This design was run with a modified .lib file in place of the original IHP SG13G2 PDK's. Gate delays, capacitances and power were changed (see the excerpt below), so these are not the results of the original IHP SG13G2. The PDK's .lef, .gds and wire RC files are unchanged.

## src/rtl/fuzzy_pkg.sv

```systemverilog
// Shared types and widths for the two-input fuzzy rule scheduler.
// Latency: n/a (types, constants and one pure helper function).
// Backpressure: n/a.
package fuzzy_pkg;

  localparam int MU_W     = 16;  // membership width
  localparam int NUM_W    = 35;  // signed weighted-sum accumulator
  localparam int DEN_W    = 18;  // unsigned weight-sum accumulator
  localparam int MAG_W    = 34;  // magnitude of the numerator
  localparam int DIV_ITER = 34;  // one quotient bit per iteration

  typedef enum logic [1:0] {IDLE, EVAL, DIV, DONE} state_e;
  typedef enum logic [1:0] {NN, NP, PN, PP} rule_e;

  typedef struct packed {
    logic [MU_W-1:0] t_neg;
    logic [MU_W-1:0] t_pos;
    logic [MU_W-1:0] d_neg;
    logic [MU_W-1:0] d_pos;
  } mu_t;

  // Reapply the sign to a truncated quotient magnitude and clamp to int16.
  function automatic logic [15:0] sat_s16(input logic neg, input logic [MAG_W-1:0] mag);
    logic [15:0] lo;
    lo = mag[15:0];
    if (!neg) return (mag > MAG_W'(32767)) ? 16'h7FFF : lo;
    return (mag > MAG_W'(32768)) ? 16'h8000 : 16'(-lo);
  endfunction

endpackage

```

## src/rtl/seq_div.sv

```systemverilog
// Restoring unsigned divider, 34-bit dividend / 18-bit divisor, one quotient bit per cycle.
// Latency: start edge performs iteration 1; done rises with the 34th iteration (33 edges later).
// Backpressure: none; divisor must stay stable until done, quotient holds until next start.
module seq_div
  import fuzzy_pkg::*;
(
  input  logic             clk,
  input  logic             rst_n,
  input  logic             start,
  input  logic [MAG_W-1:0] dividend,
  input  logic [DEN_W-1:0] divisor,
  output logic             done,
  output logic [MAG_W-1:0] quot
);

  logic [DEN_W-1:0] rem_q, rem_d;
  logic [MAG_W-1:0] quo_q, quo_d;
  logic [5:0]       cnt_q, cnt_d;
  logic             done_q, done_d;

  logic [DEN_W-1:0] src_rem, it_rem;
  logic [MAG_W-1:0] src_quo, it_quo;
  logic [DEN_W:0]   sh;

  // One restoring step; a start folds the operand load into the first step.
  always_comb begin
    src_rem = start ? '0 : rem_q;
    src_quo = start ? dividend : quo_q;
    sh      = {src_rem, src_quo[MAG_W-1]};
    if (sh >= {1'b0, divisor}) begin
      it_rem = DEN_W'(sh - {1'b0, divisor});
      it_quo = {src_quo[MAG_W-2:0], 1'b1};
    end else begin
      it_rem = sh[DEN_W-1:0];
      it_quo = {src_quo[MAG_W-2:0], 1'b0};
    end

    rem_d  = rem_q;
    quo_d  = quo_q;
    cnt_d  = cnt_q;
    done_d = done_q;
    if (start) begin
      rem_d  = it_rem;
      quo_d  = it_quo;
      cnt_d  = 6'(DIV_ITER - 1);
      done_d = 1'b0;
    end else if (cnt_q != 6'd0) begin
      rem_d  = it_rem;
      quo_d  = it_quo;
      cnt_d  = cnt_q - 6'd1;
      done_d = (cnt_q == 6'd1);
    end
  end

  // Divider state registers.
  always_ff @(posedge clk or negedge rst_n) begin
    if (!rst_n) begin
      rem_q  <= '0;
      quo_q  <= '0;
      cnt_q  <= '0;
      done_q <= 1'b0;
    end else begin
      rem_q  <= rem_d;
      quo_q  <= quo_d;
      cnt_q  <= cnt_d;
      done_q <= done_d;
    end
  end

  assign done = done_q;
  assign quot = quo_q;

endmodule

```

## src/rtl/rule_sched.sv

```systemverilog
// Four-rule fuzzy inference with weighted-average defuzzification on shared min/mul/div.
// Latency: result valid 39 edges after acceptance (6 edges when every rule weight is zero).
// Backpressure: accepts only in IDLE; DONE holds the result until out_ready.
module rule_sched
  import fuzzy_pkg::*;
#(
  parameter logic signed [15:0] S_NN = -16'sd1000,
  parameter logic signed [15:0] S_NP = 16'sd0,
  parameter logic signed [15:0] S_PN = 16'sd0,
  parameter logic signed [15:0] S_PP = 16'sd1000
) (
  input  logic               clk,
  input  logic               rst_n,
  input  logic               in_valid,
  output logic               in_ready,
  input  logic [MU_W-1:0]    muT_neg,
  input  logic [MU_W-1:0]    muT_pos,
  input  logic [MU_W-1:0]    muD_neg,
  input  logic [MU_W-1:0]    muD_pos,
  output logic               out_valid,
  input  logic               out_ready,
  output logic signed [15:0] u,
  output logic               zero_w,
  output logic               busy
);

  state_e                   state_q, state_d;
  rule_e                    rule_q, rule_d;
  mu_t                      mu_q, mu_d;
  logic signed [NUM_W-1:0]  num_q, num_d;
  logic [DEN_W-1:0]         den_q, den_d;
  logic                     first_q, first_d;
  logic [15:0]              u_q, u_d;
  logic                     zero_w_q, zero_w_d;

  logic [MU_W-1:0]          mu_a, mu_b, w;
  logic signed [15:0]       s_sel;
  logic signed [NUM_W-1:0]  w_ext, s_ext, prod;
  logic                     num_neg;
  logic [MAG_W-1:0]         num_mag;
  logic                     div_start, div_done;
  logic [MAG_W-1:0]         div_quot;

  // Shared rule datapath: one min comparator and one multiplier, steered by the rule index.
  always_comb begin
    case (rule_q)
      NN:      begin mu_a = mu_q.t_neg; mu_b = mu_q.d_neg; s_sel = S_NN; end
      NP:      begin mu_a = mu_q.t_neg; mu_b = mu_q.d_pos; s_sel = S_NP; end
      PN:      begin mu_a = mu_q.t_pos; mu_b = mu_q.d_neg; s_sel = S_PN; end
      default: begin mu_a = mu_q.t_pos; mu_b = mu_q.d_pos; s_sel = S_PP; end
    endcase
    w       = (mu_a < mu_b) ? mu_a : mu_b;
    w_ext   = {{(NUM_W-MU_W){1'b0}}, w};
    s_ext   = {{(NUM_W-16){s_sel[15]}}, s_sel};
    prod    = w_ext * s_ext;
    num_neg = num_q[NUM_W-1];
    num_mag = MAG_W'(num_neg ? -num_q : num_q);
  end

  seq_div u_div (
    .clk      (clk),
    .rst_n    (rst_n),
    .start    (div_start),
    .dividend (num_mag),
    .divisor  (den_q),
    .done     (div_done),
    .quot     (div_quot)
  );

  // Sequencer: next state, accumulator updates and result capture.
  always_comb begin
    state_d   = state_q;
    rule_d    = rule_q;
    mu_d      = mu_q;
    num_d     = num_q;
    den_d     = den_q;
    first_d   = first_q;
    u_d       = u_q;
    zero_w_d  = zero_w_q;
    div_start = 1'b0;
    case (state_q)
      IDLE: begin
        if (in_valid) begin
          mu_d    = '{t_neg: muT_neg, t_pos: muT_pos, d_neg: muD_neg, d_pos: muD_pos};
          num_d   = '0;
          den_d   = '0;
          rule_d  = NN;
          state_d = EVAL;
        end
      end
      EVAL: begin
        num_d  = num_q + prod;
        den_d  = den_q + DEN_W'(w);
        rule_d = rule_e'(rule_q + 2'd1);
        if (rule_q == PP) begin
          state_d = DIV;
          first_d = 1'b1;
        end
      end
      DIV: begin
        // First DIV cycle launches the divider; a zero weight sum waits one cycle then reports.
        first_d   = 1'b0;
        div_start = first_q && (den_q != '0);
        if (!first_q) begin
          if (den_q == '0) begin
            u_d      = '0;
            zero_w_d = 1'b1;
            state_d  = DONE;
          end else if (div_done) begin
            u_d      = sat_s16(num_neg, div_quot);
            zero_w_d = 1'b0;
            state_d  = DONE;
          end
        end
      end
      default: begin
        if (out_ready) state_d = IDLE;
      end
    endcase
  end

  // State and datapath registers.
  always_ff @(posedge clk or negedge rst_n) begin
    if (!rst_n) begin
      state_q  <= IDLE;
      rule_q   <= NN;
      mu_q     <= '0;
      num_q    <= '0;
      den_q    <= '0;
      first_q  <= 1'b0;
      u_q      <= '0;
      zero_w_q <= 1'b0;
    end else begin
      state_q  <= state_d;
      rule_q   <= rule_d;
      mu_q     <= mu_d;
      num_q    <= num_d;
      den_q    <= den_d;
      first_q  <= first_d;
      u_q      <= u_d;
      zero_w_q <= zero_w_d;
    end
  end

  assign in_ready  = (state_q == IDLE);
  assign out_valid = (state_q == DONE);
  assign busy      = (state_q != IDLE);
  assign u         = u_q;
  assign zero_w    = zero_w_q;

endmodule

```

## config.mk

```make
export PLATFORM = ihp-sg13g2
export DESIGN_NAME = rule_sched
export DESIGN_NICKNAME = d
export VERILOG_FILES = /design/src/rtl/fuzzy_pkg.sv /design/src/rtl/seq_div.sv /design/src/rtl/rule_sched.sv
export SDC_FILE = /design/constraint.sdc
export NUM_CORES = 1
export LEC_CHECK = 0
export ABC_CLOCK_PERIOD_IN_PS = 3830
export BUFFER_PORTS_ARGS = -buffer_cell sg13g2_buf_2
export CAP_MARGIN = 0
export CELL_PAD_IN_SITES_DETAIL_PLACEMENT = 1
export CELL_PAD_IN_SITES_GLOBAL_PLACEMENT = 1
export CORE_ASPECT_RATIO = 0.8
export CORE_UTILIZATION = 45
export CTS_CLUSTER_SIZE = 8
export DETAILED_ROUTE_END_ITERATION = 16
export LIB_FILES = /design/modified/sg13g2_stdcell_typ_1p20V_25C.lib
export PLACE_DENSITY = 0.75
export RECOVER_POWER = 100
export SYNTH_ARGS = -nofsm -noshare
export SYNTH_HDL_FRONTEND = slang
export SYNTH_SLANG_ARGS = --single-unit
```

## constraint.sdc

```tcl
create_clock -name clk -period 3.83 [get_ports clk]
set_input_delay 0.1915 -clock clk [delete_from_list [all_inputs] [get_ports clk]]
set_output_delay 0.1915 -clock clk [all_outputs]
set_load 0.02 [all_outputs]
```

## ihp-sg13g2_excerpts/config.mk

```make
# Excerpt of ihp-sg13g2/config.mk
# A value set with ?= is a default, which the design's own settings replace.
export DONT_USE_CELLS += \
sg13g2_lgcp_1 \
sg13g2_sighold \
sg13g2_slgcp_1 \
sg13g2_dfrbp_2
export MIN_ROUTING_LAYER    ?= Metal2
export MAX_ROUTING_LAYER    ?= Metal5
```

## ihp-sg13g2_excerpts/tech.lef

```lef
# Excerpt of ihp-sg13g2/lef/sg13g2_tech.lef
LAYER Metal2
  TYPE ROUTING ;
  DIRECTION VERTICAL ;
  PITCH 0.48 ;
  WIDTH 0.20 ;
END Metal2
LAYER Metal3
  TYPE ROUTING ;
  DIRECTION HORIZONTAL ;
  PITCH 0.42 ;
  WIDTH 0.20 ;
END Metal3
LAYER Metal4
  TYPE ROUTING ;
  DIRECTION VERTICAL ;
  PITCH 0.48 ;
  WIDTH 0.20 ;
END Metal4
LAYER Metal5
  TYPE ROUTING ;
  DIRECTION HORIZONTAL ;
  PITCH 0.42 ;
  WIDTH 0.20 ;
END Metal5
# Excerpt of ihp-sg13g2/lef/sg13g2_stdcell.lef
SITE CoreSite
  CLASS CORE ;
  SIZE 0.48 BY 3.78 ;
END CoreSite
```

## ihp-sg13g2_excerpts/setRC.tcl

```tcl
# Excerpt of ihp-sg13g2/setRC.tcl
# kohm/um and pF/um, for estimates until the routed wires are extracted.
set_layer_rc -layer Metal2 -resistance 2.53519E-03 -capacitance 1.69121E-04
set_layer_rc -layer Metal3 -resistance 1.54329E-03 -capacitance 1.82832E-04
set_layer_rc -layer Metal4 -resistance 6.31424E-04 -capacitance 1.66454E-04
set_layer_rc -layer Metal5 -resistance 6.84051E-04 -capacitance 8.57431E-05
set_wire_rc -signal -resistance 2.07259E-03 -capacitance 1.73072E-04
set_wire_rc -clock -resistance 2.48603E-03 -capacitance 1.44812E-04
```

## ihp-sg13g2_excerpts/modified/cells.lib

```liberty
/* modified .lib: these are not the original PDK's values */
/* Excerpt of the modified library that the flow read. Cells: for some kinds of gate, the type with
   the most instances after synthesis of run 1. Some cells of the worst setup path after synthesis
   of run 1 are included. Some of that path's arcs have their delay table, with only the index
   points near the path's slews and loads. Of an arc's conditions, only those that set its delay on
   the path are kept. The other tables are samples, cut to their first index points. Other cells,
   attributes and tables are omitted. */
/* /design/modified/sg13g2_stdcell_typ_1p20V_25C.lib (modified) */
library (sg13g2_stdcell_typ_1p20V_25C) {
  delay_model : table_lookup;
  capacitive_load_unit (1,pf);
  leakage_power_unit : "1pW";
  time_unit : "1ns";
  voltage_unit : "1V";
  nom_voltage : 1.2;
  power_lut_template (POWER_7x7ds1) {
    variable_1 : input_transition_time;
    variable_2 : total_output_net_capacitance;
  }
  lu_table_template (TIMING_DELAY_7x7ds1) {
    variable_1 : input_net_transition;
    variable_2 : total_output_net_capacitance;
  }
  power_lut_template (passive_POWER_7x1ds1) {
    variable_1 : input_transition_time;
  }
  cell (sg13g2_a21oi_1) {
    area : 9.072;
    cell_leakage_power : 64.1071;
    pin (Y) {
      direction : "output";
      function : "!((A1*A2)+B1)";
      max_capacitance : 0.3;
      timing () {
        related_pin : "A2";
        timing_sense : negative_unate;
        timing_type : combinational;
        cell_rise (TIMING_DELAY_7x7ds1) {
          index_1 ("0.0186, 0.0966");
          index_2 ("0.001, 0.0234");
          values ( \
            "0.0291211, 0.098819", \
            "0.044056, 0.116408" \
          );
        }
      }
    }
    pin (A1) {
      direction : "input";
      capacitance : 0.00331531;
    }
    pin (A2) {
      direction : "input";
      capacitance : 0.00335444;
    }
    pin (B1) {
      direction : "input";
      capacitance : 0.00316612;
    }
  }
  cell (sg13g2_and2_1) {
    area : 9.072;
    cell_leakage_power : 88.0704;
    pin (X) {
      direction : "output";
      function : "(A*B)";
      max_capacitance : 0.3;
      timing () {
        related_pin : "A";
        timing_sense : positive_unate;
        timing_type : combinational;
        cell_rise (TIMING_DELAY_7x7ds1) {
          index_1 ("0.0186, 0.0966");
          index_2 ("0.001, 0.0234");
          values ( \
            "0.0358006, 0.0729443", \
            "0.0531831, 0.0908523" \
          );
        }
      }
    }
    pin (A) {
      direction : "input";
      capacitance : 0.00272054;
    }
    pin (B) {
      direction : "input";
      capacitance : 0.00271365;
    }
  }
  cell (sg13g2_buf_1) {
    area : 7.2576;
    cell_leakage_power : 84.9441;
    pin (X) {
      direction : "output";
      function : "A";
      max_capacitance : 0.3;
    }
    pin (A) {
      direction : "input";
      capacitance : 0.00244446;
    }
  }
  cell (sg13g2_buf_2) {
    area : 9.072;
    pin (X) {
      direction : "output";
      function : "A";
      max_capacitance : 0.6;
      timing () {
        related_pin : "A";
        timing_sense : positive_unate;
        timing_type : combinational;
        cell_rise (TIMING_DELAY_7x7ds1) {
          index_1 ("0.0186, 0.0966, 0.174");
          index_2 ("0.001, 0.0468, 0.078");
          values ( \
            "0.0398085, 0.0896034, 0.120677", \
            "0.066391, 0.116953, 0.147992", \
            "0.0835904, 0.135205, 0.166291" \
          );
        }
      }
    }
    pin (A) {
      direction : "input";
      capacitance : 0.0028288;
    }
  }
  cell (sg13g2_dfrbpq_1) {
    area : 48.9888;
    cell_leakage_power : 433.939;
    pin (Q) {
      direction : "output";
      function : "IQ";
      max_capacitance : 0.3;
      timing () {
        related_pin : "CLK";
        timing_sense : non_unate;
        timing_type : rising_edge;
        cell_rise (TIMING_DELAY_7x7ds1) {
          index_1 ("0.0186, 0.0966, 0.174");
          index_2 ("0.001, 0.0234");
          values ( \
            "0.151623, 0.214909", \
            "0.188067, 0.251911", \
            "0.212965, 0.276693" \
          );
        }
      }
    }
    pin (CLK) {
      direction : "input";
      capacitance : 0.00301895;
      internal_power () {
        rise_power (passive_POWER_7x1ds1) {
          index_1 ("0.0186, 0.0966");
          values ( \
            "0.00695948, 0.00671611" \
          );
        }
      }
    }
    pin (D) {
      direction : "input";
      capacitance : 0.00154739;
    }
    pin (RESET_B) {
      direction : "input";
      capacitance : 0.00554446;
    }
    ff (IQ,IQN) {
      clear : "RESET_B'";
      clocked_on : "CLK";
      next_state : "D";
    }
  }
  cell (sg13g2_inv_1) {
    area : 5.4432;
    cell_leakage_power : 73.0837;
    pin (Y) {
      direction : "output";
      function : "!(A)";
      max_capacitance : 0.3;
      timing () {
        related_pin : "A";
        timing_sense : negative_unate;
        timing_type : combinational;
        cell_rise (TIMING_DELAY_7x7ds1) {
          index_1 ("0.0186, 0.0966, 0.174");
          index_2 ("0.001, 0.0234, 0.039");
          values ( \
            "0.0207703, 0.0857459, 0.129418", \
            "0.0402317, 0.128653, 0.174065", \
            "0.0499539, 0.16264, 0.213349" \
          );
        }
      }
    }
    pin (A) {
      direction : "input";
      capacitance : 0.00346961;
    }
  }
  cell (sg13g2_mux2_1) {
    area : 18.144;
    cell_leakage_power : 192.144;
    pin (X) {
      direction : "output";
      function : "(!S*A0)+(S*A1)";
      max_capacitance : 0.3;
      timing () {
        related_pin : "S";
        timing_sense : negative_unate;
        timing_type : combinational;
        when : "(A0 * !A1)";
        cell_fall (TIMING_DELAY_7x7ds1) {
          index_1 ("0.0186, 0.0966");
          index_2 ("0.001, 0.0234");
          values ( \
            "0.112272, 0.165794", \
            "0.139314, 0.192778" \
          );
        }
      }
      internal_power () {
        related_pin : "S";
        rise_power (POWER_7x7ds1) {
          index_1 ("0.0186, 0.0966, 0.174");
          index_2 ("0.001, 0.0234, 0.039");
          values ( \
            "0.00953061, 0.00993024, 0.00995911", \
            "0.0094347, 0.00981407, 0.00987539", \
            "0.00940194, 0.00970697, 0.00977165" \
          );
        }
      }
    }
    pin (A0) {
      direction : "input";
      capacitance : 0.00275274;
    }
    pin (A1) {
      direction : "input";
      capacitance : 0.00285576;
    }
    pin (S) {
      direction : "input";
      capacitance : 0.00499981;
    }
  }
  cell (sg13g2_nand2_1) {
    area : 7.2576;
    cell_leakage_power : 45.4975;
    pin (Y) {
      direction : "output";
      function : "!(A*B)";
      max_capacitance : 0.3;
    }
    pin (A) {
      direction : "input";
      capacitance : 0.00363627;
    }
    pin (B) {
      direction : "input";
      capacitance : 0.00375243;
    }
  }
  cell (sg13g2_nand2_2) {
    area : 10.8864;
    pin (Y) {
      direction : "output";
      function : "!(A*B)";
      max_capacitance : 0.6;
      timing () {
        related_pin : "B";
        timing_sense : negative_unate;
        timing_type : combinational;
        cell_fall (TIMING_DELAY_7x7ds1) {
          index_1 ("0.0186, 0.0966");
          index_2 ("0.001, 0.0468");
          values ( \
            "0.0181115, 0.0719199", \
            "0.030972, 0.0918826" \
          );
        }
      }
    }
    pin (A) {
      direction : "input";
      capacitance : 0.00704544;
    }
    pin (B) {
      direction : "input";
      capacitance : 0.00719854;
    }
  }
  cell (sg13g2_nor2_1) {
    area : 7.2576;
    cell_leakage_power : 64.6803;
    pin (Y) {
      direction : "output";
      function : "!(A+B)";
      max_capacitance : 0.3;
      timing () {
        related_pin : "B";
        timing_sense : negative_unate;
        timing_type : combinational;
        cell_fall (TIMING_DELAY_7x7ds1) {
          index_1 ("0.0186, 0.0966");
          index_2 ("0.001, 0.0234");
          values ( \
            "0.0155765, 0.0523558", \
            "0.0306695, 0.0850445" \
          );
        }
      }
    }
    pin (A) {
      direction : "input";
      capacitance : 0.00319271;
    }
    pin (B) {
      direction : "input";
      capacitance : 0.00306501;
    }
  }
  cell (sg13g2_o21ai_1) {
    area : 9.072;
    cell_leakage_power : 74.7176;
    pin (Y) {
      direction : "output";
      function : "!((A1+A2)*B1)";
      max_capacitance : 0.3;
      timing () {
        related_pin : "A2";
        timing_sense : negative_unate;
        timing_type : combinational;
        cell_fall (TIMING_DELAY_7x7ds1) {
          index_1 ("0.0186, 0.0966");
          index_2 ("0.001, 0.0234");
          values ( \
            "0.0224138, 0.0761936", \
            "0.0356624, 0.0961824" \
          );
        }
      }
    }
    pin (A1) {
      direction : "input";
      capacitance : 0.00340527;
    }
    pin (A2) {
      direction : "input";
      capacitance : 0.00337401;
    }
    pin (B1) {
      direction : "input";
      capacitance : 0.00324173;
    }
  }
  cell (sg13g2_or2_1) {
    area : 9.072;
    cell_leakage_power : 96.5118;
    pin (X) {
      direction : "output";
      function : "(A+B)";
      max_capacitance : 0.3;
    }
    pin (A) {
      direction : "input";
      capacitance : 0.00350563;
    }
    pin (B) {
      direction : "input";
      capacitance : 0.00326191;
    }
  }
  cell (sg13g2_or3_1) {
    area : 12.7008;
    pin (X) {
      direction : "output";
      function : "(A+B+C)";
      max_capacitance : 0.3;
      timing () {
        related_pin : "A";
        timing_sense : positive_unate;
        timing_type : combinational;
        cell_rise (TIMING_DELAY_7x7ds1) {
          index_1 ("0.0186, 0.0966");
          index_2 ("0.001, 0.0234");
          values ( \
            "0.0613286, 0.125587", \
            "0.10017, 0.164803" \
          );
        }
      }
    }
    pin (A) {
      direction : "input";
      capacitance : 0.00368381;
    }
    pin (B) {
      direction : "input";
      capacitance : 0.00358923;
    }
    pin (C) {
      direction : "input";
      capacitance : 0.00341237;
    }
  }
  cell (sg13g2_xnor2_1) {
    area : 14.5152;
    cell_leakage_power : 148.023;
    pin (Y) {
      direction : "output";
      function : "!(A^B)";
      max_capacitance : 0.3;
      timing () {
        related_pin : "A";
        timing_sense : non_unate;
        timing_type : combinational;
        cell_rise (TIMING_DELAY_7x7ds1) {
          index_1 ("0.0186, 0.0966, 0.174");
          index_2 ("0.001, 0.0234");
          values ( \
            "0.0522203, 0.178958", \
            "0.0786603, 0.20984", \
            "0.0950853, 0.236512" \
          );
        }
      }
      internal_power () {
        related_pin : "B";
        rise_power (POWER_7x7ds1) {
          index_1 ("0.0186, 0.0966, 0.174");
          index_2 ("0.001, 0.0234");
          values ( \
            "0.00556826, 0.00554512", \
            "0.00533223, 0.00544258", \
            "0.00533613, 0.00545234" \
          );
        }
      }
    }
    pin (A) {
      direction : "input";
      capacitance : 0.00607153;
    }
    pin (B) {
      direction : "input";
      capacitance : 0.00549537;
    }
  }
}
```

(results with the modified .lib)
Word level (Yosys, flattened, before mapping)

Cells that the tools add are included.

$add $sub $neg: 7
Multiply operators: 1
Div/mod/pow operators: 0
Order comparisons: 4
Eq/ne operators: 11
Shift-type cells: 0
Muxes and demuxes: 46
Bitwise operators: 1
Reductions and logical operators: 20

Operator list:

| cell                   | number |
|---|---|
| $mux W16               | 9 |
| $mux W34               | 4 |
| $mux W18               | 5 |
| $pmux W35 S2           | 1 |
| $pmux W18 S2           | 1 |
| $add A35 B33 Y35       | 1 |
| $mux W35               | 1 |
| $gt A34 B15 Y1 const B | 1 |
| $gt A34 B16 Y1 const B | 1 |
| $neg A34 Y34           | 1 |
| $mul A17 B16 Y33       | 1 |
| $pmux W16 S2           | 1 |
| $ge A19 B18 Y1         | 1 |
| $add A18 B16 Y18       | 1 |
| $logic_not A18 Y1      | 1 |
| $reduce_bool A18 Y1    | 1 |
| $sub A18 B18 Y18       | 1 |
| $lt A16 B16 Y1         | 1 |
| $neg A16 Y16           | 1 |
| $mux W2                | 7 |
| $mux W1                | 12 |
| $mux W6                | 2 |
| $reduce_bool A2 Y1     | 5 |
| $eq A2 B2 Y1 const B   | 4 |
| 18 further kinds       | 26 |

Bits in registers: 198
Latch bits: 0
Bits in writable memories: 0
Memory bits (read-only): 0
Output and inout bits: 20
Logic and storage cells: 105
Memories kept: 0

Longest topological paths before layout

Gate-level depths: netlist of run 1.

Word-level depth: 8
Mapped depth: 48
Depth with buffers taken out: 31

Modules after synthesis

From an unflattened synthesis of run 1, not the netlist that was laid out.

Cells, all modules: 3230
Area total of the unflattened synthesis: 40276.7 µm²

Modules (own cells, without submodules):

| module     | times used | cells each | area each (µm²) |
|---|---|---|---|
| rule_sched | 1          | 2667       | 32540.5 |
| seq_div    | 1          | 563        | 7736.1 |

Least setup slack after synthesis of run 1

No wires, ideal clock.

Path kind: register -> register
From: register rule_q[1]
To: register num_q[31]
Library setup time: 0.117 ns
Arrival time: 3.586 ns
Required time: 3.713 ns
Slack: 0.127 ns
Cell stages (with the launch flop): 40
Clock period less this slack: 3.703 ns
Path through: dfrbpq_1 > buf_16 > mux2_1 > buf_4 > xnor2_1 > nand4_1 > buf_4 > or4_1 > a221oi_1 > buf_4 > or3_1 > buf_2 > mux2_1 > buf_4 > nor3_2 > xor2_1 > xor2_1 > xnor2_1 > [4 not listed] > a22oi_1 > or3_1 > a221oi_1 > nand3b_1 > nand4_1 > buf_4 > a221oi_1 > nor3_1 > o21ai_1 > nor2_1 > o21ai_1 > buf_8 > nand2_2 > a21oi_1 > o21ai_1 > o21ai_1 > mux2_1 > o21ai_1

Word-level cells in the longest chain between the ends: 8
Elaborated cells on any way between the ends: 14
Those cells by class: add/sub (1); mul (1); order compare (1); eq/ne (2); mux (5); reduce/logical (4)

RTL lines:

| item                                 | line              | RTL |
|---|---|---|
| start, declared                      | rule_sched.sv:28  | `rule_e rule_q, rule_d;` |
| start signal, assigned               | rule_sched.sv:135 | `rule_q <= rule_d;` |
| $eq A2 B1 Y1 (tied with other cells) | rule_sched.sv:46  | `case (rule_q)` |
| $reduce_or A2 Y1 (no line)           | n/a               |  |
| $mux W16                             | rule_sched.sv:46  |  |
| $lt A16 B16 Y1                       | rule_sched.sv:52  | `w = (mu_a < mu_b) ? mu_a : mu_b;` |
| $mux W16                             | rule_sched.sv:52  |  |
| $mul A17 B16 Y33 (*)                 | rule_sched.sv:55  | `prod = w_ext * s_ext;` |
| $add A35 B33 Y35 (*)                 | rule_sched.sv:92  | `num_d = num_q + prod;` |
| $pmux W35 S2 (*)                     | rule_sched.sv:81  | `case (state_q)` |
| end signal, assigned                 | rule_sched.sv:137 | `num_q <= num_d;` |
| end, declared                        | rule_sched.sv:30  | `logic signed [NUM_W-1:0] num_q, num_d;` |

Every way passes the cells marked *; elsewhere a longest branch is shown, timed or not.
A chain may end at the register's enable or synchronous reset.

Worst setup path after layout of run 1

Ends and elaborated chain as after synthesis.

Cells and area after synthesis of run 1, for the excerpt's cell types

Cells by type:

| cell type        | number | total area (µm²) |
|---|---|---|
| nand2_1          | 368    | 2670.8 |
| o21ai_1          | 349    | 3166.1 |
| buf_1            | 323    | 2344.2 |
| xnor2_1          | 271    | 3933.6 |
| nor2_1           | 271    | 1966.8 |
| a21oi_1          | 239    | 2168.2 |
| dfrbpq_1         | 195    | 9552.8 |
| mux2_1           | 195    | 3538.1 |
| inv_1            | 112    | 609.6 |
| and2_1           | 65     | 589.7 |
| or2_1            | 43     | 390.1 |
| buf_2            | 42     | 381.0 |
| or3_1            | 25     | 317.5 |
| nand2_2          | 2      | 21.8 |
| other types (28) | 802    | 9366.3 |
| all cells        | 3302   | 41016.7 |

Slew, load and delay along the worst setup path after synthesis of run 1

No wires, ideal clock.

Path kind: register -> register
Clock arrival at the launching flip-flop: 0.0000 ns

Arc by arc:

| cell type       | arc      | edges        | slew at the input (ns) | load (pF) | cell delay (ns) |
|---|---|---|---|---|---|
| dfrbpq_1        | CLK to Q | rise to rise | 0.0000                 | 0.0187    | 0.1929 |
| buf_16          | A to X   | rise to rise | 0.0826                 | 0.0498    | 0.0686 |
| mux2_1          | S to X   | rise to fall | 0.0206                 | 0.0038    | 0.1197 |
| buf_4           | A to X   | fall to fall | 0.0305                 | 0.0240    | 0.0598 |
| xnor2_1         | A to Y   | fall to rise | 0.0238                 | 0.0040    | 0.0707 |
| nand4_1         | C to Y   | rise to fall | 0.0663                 | 0.0038    | 0.0636 |
| buf_4           | A to X   | fall to fall | 0.0464                 | 0.0122    | 0.0594 |
| or4_1           | C to X   | fall to fall | 0.0181                 | 0.0031    | 0.1653 |
| a221oi_1        | C1 to Y  | fall to rise | 0.0402                 | 0.0042    | 0.0490 |
| buf_4           | A to X   | rise to rise | 0.0648                 | 0.0200    | 0.0790 |
| or3_1           | A to X   | rise to rise | 0.0276                 | 0.0029    | 0.0712 |
| buf_2           | A to X   | rise to rise | 0.0241                 | 0.0144    | 0.0563 |
| [16 not listed] | n/a      | n/a          | n/a                    | n/a       | n/a |
| a221oi_1        | A2 to Y  | fall to rise | 0.0221                 | 0.0032    | 0.0738 |
| nor3_1          | B to Y   | rise to fall | 0.0579                 | 0.0064    | 0.0395 |
| o21ai_1         | A2 to Y  | fall to rise | 0.0290                 | 0.0031    | 0.0442 |
| nor2_1          | B to Y   | rise to fall | 0.0406                 | 0.0032    | 0.0239 |
| o21ai_1         | A2 to Y  | fall to rise | 0.0170                 | 0.0094    | 0.0667 |
| buf_8           | A to X   | rise to rise | 0.0735                 | 0.0334    | 0.0677 |
| nand2_2         | B to Y   | rise to fall | 0.0230                 | 0.0095    | 0.0289 |
| a21oi_1         | A2 to Y  | fall to rise | 0.0329                 | 0.0036    | 0.0399 |
| o21ai_1         | A2 to Y  | rise to fall | 0.0317                 | 0.0101    | 0.0469 |
| o21ai_1         | A1 to Y  | fall to rise | 0.0477                 | 0.0050    | 0.0604 |
| mux2_1          | S to X   | rise to fall | 0.0502                 | 0.0032    | 0.1284 |
| o21ai_1         | B1 to Y  | fall to rise | 0.0289                 | 0.0015    | 0.0178 |

Arrival time: 3.5862 ns
Required time: 3.7132 ns
Slack: 0.1270 ns

(results with the modified .lib)
==> flow_summary_export.csv, run 1 <==
group,metric,value,unit
finish,multi_input_comb_area,27700,um^2
global_route,grtUsagemetal3,0.228,
sta,finalSetupViolCount,8,
sta,skew,0.0209,ns
critical_path,crit_fanout,8,
critical_path,crit_family,"buffers and inverters",
global_route,grt.busiest_layer,"Metal2",
logic_synthesis,synth_top_cell_by_area,"dfrbpq_1",
floorplanning,boundaryPins,88,
logic_synthesis,yosysWarningCount,1,
finish,regArea,9560,um^2
global_route,grt_usage,0.136,
finish,layout-drive-gt1-share,0.0751,
logic_synthesis,synthDistinctLibCells,42,
finish,final_nets,3755,
route,dr.pass1.iters,5,
placement,place_area,42500,um^2
route,drt_iter0_markers,1751,
sta,hold_viol,0,
sta,fmax,0.253,GHz
route,detail_route.wl_per_cell,33.0,um
route,drc,0,
placement,globalplace.congestion,0.538,
critical_path,crit_top_cell,"buf_1",
sta,fin_ws,-0.117,ns
logic_synthesis,synth_nets,3370,
critical_path,path_buf_inv,17,
clock_tree,clock_path_buffers,3,
route,wl,122,mm
placement,port_buffers,87,
global_route,grt_overflow,0,
route,vias,25300,
sta,tightest_slew,0.509,ns
global_route,grt_start_max_net_pins,17,
sta,fin_crit_sh,1.03,
floorplanning,n_tap_cell,0,
clock_tree,cts-root-buf,"buf_16",
route,ant_nets,0,
critical_path,slowest_delay,0.18,ns
finish,num_antenna_cells,0,
floorplanning,start_util,0.454,
clock_tree,cts_tree,"built",
sta,grt_setup_unrepaired,"true",
clock_tree,clkLatencyLatePin,0.23,ns
clock_tree,clk_pin_slew,0.02,ns
floorplanning,die_x,373,um
critical_path,cp.required,3.93,ns
logic_synthesis,synth_area_leaders,"dfrbpq_1, xnor2_1, mux2_1",
critical_path,cp_slowest_cell,"dfrbpq_2",
finish,final_design_area_no_fill,46000,um^2
sta,slew_violations,0,
placement,dp_hpwl,97.7,mm
sta,period_minus_slack,3.95,ns
logic_synthesis,avgSynthCellArea,12.4,um^2
global_route,grt_pass1_vias,25200,
logic_synthesis,synth_area,41000,um^2
logic_synthesis,ys_seq_elements,195,
critical_path,path_class,"reg2reg",
logic_synthesis,synth_top_area_frac,0.233,
global_route,gr-usage-metal4,0.00498,
floorplanning,row_count,71,
route,viasPerCell,6.87,
critical_path,cp-start-kind,"register",
hold_path,hold_path_class,"in2reg",
clock_tree,htree_levels,5,
status,violations,"max-fanout violations, negative setup slack",
clock_tree,clock-sinks,195,
clock_tree,numCtsBuffers,49,
global_route,grt_pass1_wl,185,mm
job,cap_violations,0,
logic_synthesis,ys_seq_area_frac,0.233,
floorplanning,core,90400,um^2
floorplanning,die_area,114000,um^2
sta,relSlewSlack,0.797,
finish,fillers,6735,
critical_path,end_kind,"register",
logic_synthesis,syn-instance-count,3302,
floorplanning,die_height,305,um
status,status,"complete, but fails checks",
global_route,grt_use_metal2,0.320,
sta,drv_fanout,1,
critical_path,crit_arrival,4.04,ns
finish,syn_to_final_growth,12.2,%
global_route,antenna_found_initial,0,
[final cells by class]
cell class	instances	area share
Inverter	115	0.0138
Clock inverter	3	0.000355
Multi-Input combinational cell	2596	0.602
Sequential cell	195	0.208
Timing Repair Buffer	730	0.128
Clock buffer	49	0.0483
[sequential cells by signal (all words and copies together) (netlist names)]
| register | cells |
|---|---|
| den_q | 18 |
| first_q | 1 |
| u_div.done | 1 |
| num_q | 32 |
| u_div.rem_q | 18 |
| u_div.quot | 34 |
| u | 16 |
| mu_q | 64 |
| rule_q | 2 |
| zero_w | 1 |
| state_q | 2 |
| u_div.cnt_q | 6 |
[per-stage QoR]
stage | util | std cells | worst slack, ns | TNS, ns | hold slack [ns]
after global placement | 0.470 | 3513 | -0.105 | -0.672 | 0.233
after detailed placement | 0.470 | 3513 | -0.232 | -1.72 | 0.237
final | 0.509 | 3688 | -0.117 | -0.708 | 0.137
after global routing | 0.509 | 3688 | -0.340 | -2.65 | 0.0724
after floorplan | - | 3302 | 0.127 | 0 | 0.226
after CTS | 0.502 | 3635 | 0.00121 | 0 | 0.0775
[path summary, 6_finish.rpt]
| kind | from | end | slack, ns | depth (start not counted) |
|---|---|---|---|---|
| max | rule_q[1]$_DFFE_PN0P_ | num_q[31]$_DFFE_PN0P_ | -0.12 | 46 |
| min | muD_pos[1] | mu_q[1]$_DFFE_PN0P_ | 0.14 | 2 |
| max reg2reg | rule_q[1]$_DFFE_PN0P_ | num_q[31]$_DFFE_PN0P_ | -0.12 | 46 |
| min reg2reg | u[10]$_DFFE_PN0P_ | u[10]$_DFFE_PN0P_ | 0.24 | 2 |
| max in group asynchronous | rst_n | num_q[33]$_DFFE_PN0P_ | 2.60 | 7 |
| min in group asynchronous | rst_n | u_div.quot[7]$_DFFE_PN0P_ | 0.24 | 1 |
[synth_stat cells, drive strengths merged]
library cell  count
and2             65
dfrbpq          195
nor2b            58
buf             396
xor2             76
nor4             33
nand3           116
or2              43
inv             115
a22oi            87
nand3b           18
nor2            272
nand2b           52
mux4              1
a21oi           245
a221oi           67
nand4            26
or3              25
or4              29
nor3             85
o21ai           349
nand2           370
xnor2           271
mux2            196
and4              5
a21o             80
and3             27
[metal layers]
layer   routed length, um  up-vias  share of wire
Metal4               6400       28          0.052
Metal3              56000      994           0.46
Metal5                237        -         0.0019
Metal2              59300    12100           0.49
Metal1                  -    12200              -
[placed cells by master (no fill, tap or decap), types with 3 or more instances in the layout]
master / count
o21ai_1: 349
xor2_1: 76
a21o_1: 78
nor2_1: 266
nand2b_1: 52
buf_1: 561
buf_16: 49
or4_1: 29
nand4_1: 26
inv_1: 115
nor3_2: 9
nor2b_1: 55
or2_1: 42
nor2b_2: 3
or3_1: 25
nor3_1: 76
and3_1: 25
nor2_2: 6
mux2_2: 11
xnor2_1: 271
and4_1: 5
a221oi_1: 67
nand3_1: 116
buf_4: 18
mux2_1: 185
a21oi_1: 236
buf_8: 13
and2_1: 64
nand2_2: 5
nor4_1: 28
nand2_1: 365
a21oi_2: 9
nor4_2: 5
dfrbpq_1: 193
buf_2: 138
nand3b_1: 18
a22oi_1: 87
[logic make-up after synthesis]
group	after synthesis	share of synthesized area
AND/OR/NAND/NOR	1224	0.257
AO/OA/AOI/OAI	828	0.204
buffers and inverters	511	0.0959
XOR/XNOR	347	0.123
multiplexers	197	0.0877
flip-flops	195	0.233
[what timing repair did]
item / 4_1_cts / 5_1_grt
gates resized for setup: 38 / 49
pin swaps: 57 / 78
hold buffers: 0 / 0
setup buffers: 70 / 54
setup endpoints to repair: 12 / 35
Power of run 1 is left out: the tool's default activity adds up to more than one toggle a clock period on the data nets, which glitch-free logic cannot reach.
==> run 2: changes to the inputs <==
Settings changed: CTS_CLUSTER_SIZE 8 to 4, SKIP_CTS_REPAIR_TIMING set to 1, SYNTH_HIERARCHICAL set to 1.
(results with the modified .lib)
==> flow_summary_export.csv, run 2 <==
group,metric,value,unit
status,status,"complete, but fails checks",
status,violations,"max-fanout violations, negative setup slack",
logic_synthesis,synth_area_leaders,"dfrbpq_1, xnor2_1, o21ai_1",
clock_tree,numCtsBuffers,49,
global_route,grt_start_max_net_pins,17,
global_route,antenna_found_initial,0,
finish,final_nets,3731,
logic_synthesis,syn-instance-count,3230,
critical_path,crit_cells,37,
logic_synthesis,yosysWarningCount,4,
finish,multi_input_comb_area,27100,um^2
logic_synthesis,synth_common_cells,"o21ai_1, nand2_1, buf_1",
floorplanning,die_height,303,um
floorplanning,n_tap_cell,0,
sta,slew_violations,0,
route,wl,121,mm
floorplanning,boundaryPins,88,
sta,period_minus_slack,4.06,ns
critical_path,crit_arrival,4.15,ns
global_route,grt_usage,0.134,
clock_tree,cts-root-buf,"buf_16",
placement,globalplace.congestion,0.528,
sta,fin_crit_sh,1.06,
finish,final_cell_mix,"buf_1, o21ai_1, nand2_1, nor2_1, xnor2_1",
placement,dp_hpwl,96.3,mm
logic_synthesis,synthDistinctLibCells,43,
sta,fin_ws,-0.229,ns
critical_path,cp.required,3.92,ns
logic_synthesis,synth_top_area_frac,0.237,
hold_path,hold_path_class,"in2reg",
clock_tree,clkLatencyLatePin,0.23,ns
route,drt_iter0_markers,1913,
sta,fmax,0.246,GHz
sta,finalSetupViolCount,9,
floorplanning,die_area,112000,um^2
finish,layout-drive-gt1-share,0.0824,
sta,grt_setup_unrepaired,"true",
hold_path,hold_depth,2,
placement,place_area,42100,um^2
clock_tree,clock-sinks,195,
clock_tree,htree_levels,5,
floorplanning,row_count,70,
route,detail_route.wl_per_cell,33.1,um
floorplanning,die_x,369,um
clock_tree,clk_pin_slew,0.02,ns
logic_synthesis,synthMostInstantiatedCell,"o21ai_1",
logic_synthesis,synth_top_cell_by_area,"dfrbpq_1",
logic_synthesis,ys_seq_area_frac,0.237,
logic_synthesis,synth_flop_cell,"dfrbpq_1",
finish,regMostFlops,"mu_q",
logic_synthesis,ys_seq_elements,195,
route,vias,25300,
finish,syn_to_final_growth,13.2,%
finish,fillers,6575,
critical_path,path_buf_inv,6,
sta,tightest_slew,0.442,ns
critical_path,end_kind,"register",
route,viasPerCell,6.92,
sta,skew,0.0277,ns
finish,final_design_area_no_fill,45600,um^2
sta,drv_fanout,1,
critical_path,crit_top_cell,"xnor2_1",
global_route,grt_pass1_vias,25200,
floorplanning,core,88400,um^2
global_route,grt_pass1_wl,179,mm
finish,layout_commonest_cell,"buf_1",
sta,holdWs,0.117,ns
sta,hold_viol,0,
global_route,grt_overflow,0,
finish,largest_reg_flops,64,
critical_path,path_class,"reg2reg",
clock_tree,cts_tree,"built",
critical_path,cp_slowest_cell,"or2_2",
critical_path,crit_fanout,8,
floorplanning,start_util,0.456,
critical_path,cp-start-kind,"register",
logic_synthesis,synth_area,40300,um^2
finish,regArea,9560,um^2
critical_path,r2r_cells,37,
route,dr.pass1.iters,5,
critical_path,crit_family,"XOR/XNOR gates",
job,cap_violations,0,
placement,port_buffers,87,
critical_path,slowest_delay,0.20,ns
clock_tree,clock_path_buffers,3,
route,drc,0,
route,ant_nets,0,
finish,num_antenna_cells,0,
logic_synthesis,avgSynthCellArea,12.5,um^2
sta,relSlewSlack,0.824,
finish,utilization,0.516,
run 2: cell count changes after synthesis, sizes merged, moves of 21 or more:
cell / before / now
a221oi: 67 / 105
and2: 65 / 106
buf: 396 / 372
mux2: 196 / 145
nand2: 370 / 329
nand2b: 52 / 74
o21ai: 349 / 328
xnor2: 271 / 238
run 2: logic make-up (layout without fill, tap and decap cells):
group                  count (synthesis)  in the layout  share of synthesized area
flip-flops                           195            195                      0.237
AO/OA/AOI/OAI                        824            824                      0.211
XOR/XNOR                             306            306                      0.110
multiplexers                         146            146                     0.0664
other                                  1              3                   0.000180
AND/OR/NAND/NOR                     1283           1283                      0.281
buffers and inverters                475            907                     0.0944
run 2: worst paths after layout:
kind	start	end	slack, ns
worst max register to register	rule_q[0]$_DFFE_PN0P_	num_q[33]$_DFFE_PN0P_	-0.23
worst min-delay path	muT_pos[14]	mu_q[46]$_DFFE_PN0P_	0.12
max in group asynchronous	rst_n	u_div/quot[24]$_DFFE_PN0P_	2.62
worst min register to register	u[9]$_DFFE_PN0P_	u[9]$_DFFE_PN0P_	0.24
min in group asynchronous	rst_n	mu_q[10]$_DFFE_PN0P_	0.24
worst max-delay path	rule_q[0]$_DFFE_PN0P_	num_q[33]$_DFFE_PN0P_	-0.23
run 2: final cells by class:
type,instances,area share
multi-input cells,2559,0.595
flip-flops and latches,195,0.210
repair buffers,752,0.134
clock buffers,49,0.0488
inverters,103,0.0125
tie cells,3,0.000478
clock inverters,3,0.000358
run 2: per-layer routing:
metal	vias to the layer above	GRT usage	wire, um
Metal1	12200	-	-
Metal2	12100	0.307	57800
Metal3	1022	0.228	55300
Metal4	81	0.00562	6560
Metal5	-	0.00176	1500
run 2: stage by stage:
step	TNS [ns]	std cells	setup slack (ns)
finish	-1.34	3664	-0.229
floorplan	-0.0245	3232	-0.0245
detailed placement	-1.89	3504	-0.296
global placement	-0.330	3504	-0.0933
global route	-5.59	3664	-0.524
CTS	-2.20	3556	-0.335
Power of run 2 is left out for the same reason.
==> run 3: changes to the inputs <==
Settings changed: PLACE_DENSITY 0.75 to not set, PLACE_DENSITY_LB_ADDON set to 0.12.
(results with the modified .lib)
==> flow_summary_export.csv, run 3 (same netlist as run 2, synthesis figures left out) <==
group,metric,value,unit
sta,fin_crit_sh,1.07,
critical_path,r2r-end,"num_q[33]$_DFFE_PN0P_",
sta,hold_viol,0,
floorplanning,n_tap_cell,0,
clock_tree,numCtsBuffers,49,
critical_path,crit_top_cell,"buf_2",
sta,skew,0.00757,ns
hold_path,hold_depth,2,
critical_path,cp.required,3.93,ns
clock_tree,cts_tree,"built",
placement,globalplace.congestion,0.559,
critical_path,cp_slowest_cell,"dfrbpq_2",
critical_path,end_kind,"register",
sta,relSlewSlack,0.721,
job,cap_violations,0,
floorplanning,die_area,112000,um^2
placement,place_inst,3725,
sta,drv_fanout,1,
placement,place_ws,-0.254,ns
critical_path,cp-start-kind,"register",
floorplanning,start_util,0.456,
sta,grt_setup_unrepaired,"true",
hold_path,hp-start,"muT_neg[2]",
finish,layout-drive-gt1-share,0.0835,
clock_tree,clock-sinks,195,
route,wl,126,mm
route,dr.pass1.iters,5,
floorplanning,die_height,303,um
finish,layout_commonest_cell,"buf_1",
critical_path,slowest_delay,0.19,ns
sta,holdWs,0.138,ns
finish,syn_to_final_growth,17.7,%
route,drc,0,
finish,largest_reg_flops,64,
critical_path,crit_cells,41,
route,detail_route.wl_per_cell,32.3,um
critical_path,path_class,"reg2reg",
global_route,grt_start_max_net_pins,17,
route,ant_nets,0,
finish,fillers,6599,
finish,final_nets,3957,
clock_tree,clk_pin_slew,0.02,ns
critical_path,path_buf_inv,10,
route,vias,26200,
finish,regMostFlops,"mu_q",
clock_tree,htree_levels,5,
floorplanning,core,88400,um^2
sta,slew_violations,0,
global_route,grt_overflow,0,
placement,port_buffers,87,
critical_path,r2r_cells,41,
hold_path,whs_endpoint,"mu_q[50]$_DFFE_PN0P_",
clock_tree,clkLatencyLatePin,0.21,ns
critical_path,regToRegSetupSlack,-0.27,ns
critical_path,r2r_start,"rule_q[0]$_DFFE_PN0P_",
status,status,"complete, but fails checks",
global_route,grt_pass1_vias,26100,
route,viasPerCell,6.73,
status,violations,"max-fanout violations, negative setup slack",
placement,dp_hpwl,102,mm
finish,fin_cells,3890,
sta,tightest_slew,0.701,ns
sta,period_minus_slack,4.10,ns
critical_path,crit_arrival,4.20,ns
finish,num_antenna_cells,0,
clock_tree,clock_path_buffers,3,
floorplanning,row_count,70,
global_route,antenna_found_initial,0,
floorplanning,die_x,369,um
floorplanning,boundaryPins,88,
sta,fmax,0.244,GHz
clock_tree,cts-root-buf,"buf_16",
critical_path,crit_family,"simple AND/OR/NAND/NOR gates",
global_route,grt_usage,0.141,
sta,finalSetupViolCount,11,
finish,final_cell_mix,"buf_1, o21ai_1, nand2_1, nor2_1, xnor2_1",
global_route,grt_pass1_wl,188,mm
critical_path,crit_fanout,8,
route,drt_iter0_markers,1931,
sta,fin_ws,-0.271,ns
hold_path,hold_path_class,"in2reg",
==> run 3: changes by cell type in the layout (fill, tap and decap cells not counted), sizes merged <==
cell,delta
buf,+226
==> run 3: per-stage QoR <==
stage / setup TNS (ns) / util / area (um^2)
6_report: -1.78 / 0.536 / 47400
5_1_grt: -4.81 / 0.536 / 47400
4_1_cts: -1.96 / 0.522 / 46200
3_5_place_dp: -1.27 / 0.497 / 43900
3_3_place_gp: -0.0920 / 0.497 / 43900
2_1_floorplan: -0.0245 / - / 40300
==> run 3: how the worst max path moves through the flow <==
| stage | start | endpoint | slack, ns |
|---|---|---|---|
| finish | rule_q[0]$_DFFE_PN0P_ | num_q[33]$_DFFE_PN0P_ | -0.27 |
| global route | rule_q[0]$_DFFE_PN0P_ | num_q[33]$_DFFE_PN0P_ | -0.52 |
| CTS | rule_q[0]$_DFFE_PN0P_ | num_q[33]$_DFFE_PN0P_ | -0.29 |
| detailed placement | rule_q[0]$_DFFE_PN0P_ | num_q[33]$_DFFE_PN0P_ | -0.25 |
| global placement | rule_q[1]$_DFFE_PN0P_ | num_q[33]$_DFFE_PN0P_ | -0.05 |
| floorplan | rule_q[0]$_DFFE_PN0P_ | num_q[33]$_DFFE_PN0P_ | -0.02 |
==> run 3: worst reg2reg max path: cells and delay by family (launching register included) <==
kind | cells | stage delay [ns]
AO/OA/AOI/OAI | 10 | 0.81
XOR/XNOR | 7 | 0.89
AND/OR/NAND/NOR | 11 | 0.94
multiplexers | 3 | 0.41
buffers and inverters | 10 | 0.75
flip-flops | 1 | 0.19
==> run 3: cell type report <==
type	count	area (um^2)	share of cell area
Clock buffer	49	2220	0.0469
Clock inverter	3	16.3	0.000345
Inverter	103	573	0.0121
Multi-Input combinational cell	2559	27100	0.573
Sequential cell	195	9560	0.202
Tie cell	3	21.8	0.000459
Timing Repair Buffer	978	7860	0.166
==> run 3: layer usage <==
metal   wire length [um]  GRT usage  up-vias
Metal2             60000      0.322    12500
Metal4              5810    0.00333       45
Metal5               425   0.000426        -
Metal3             59600      0.243      988
Metal1                 -          -    12600
Power of run 3 is left out for the same reason.
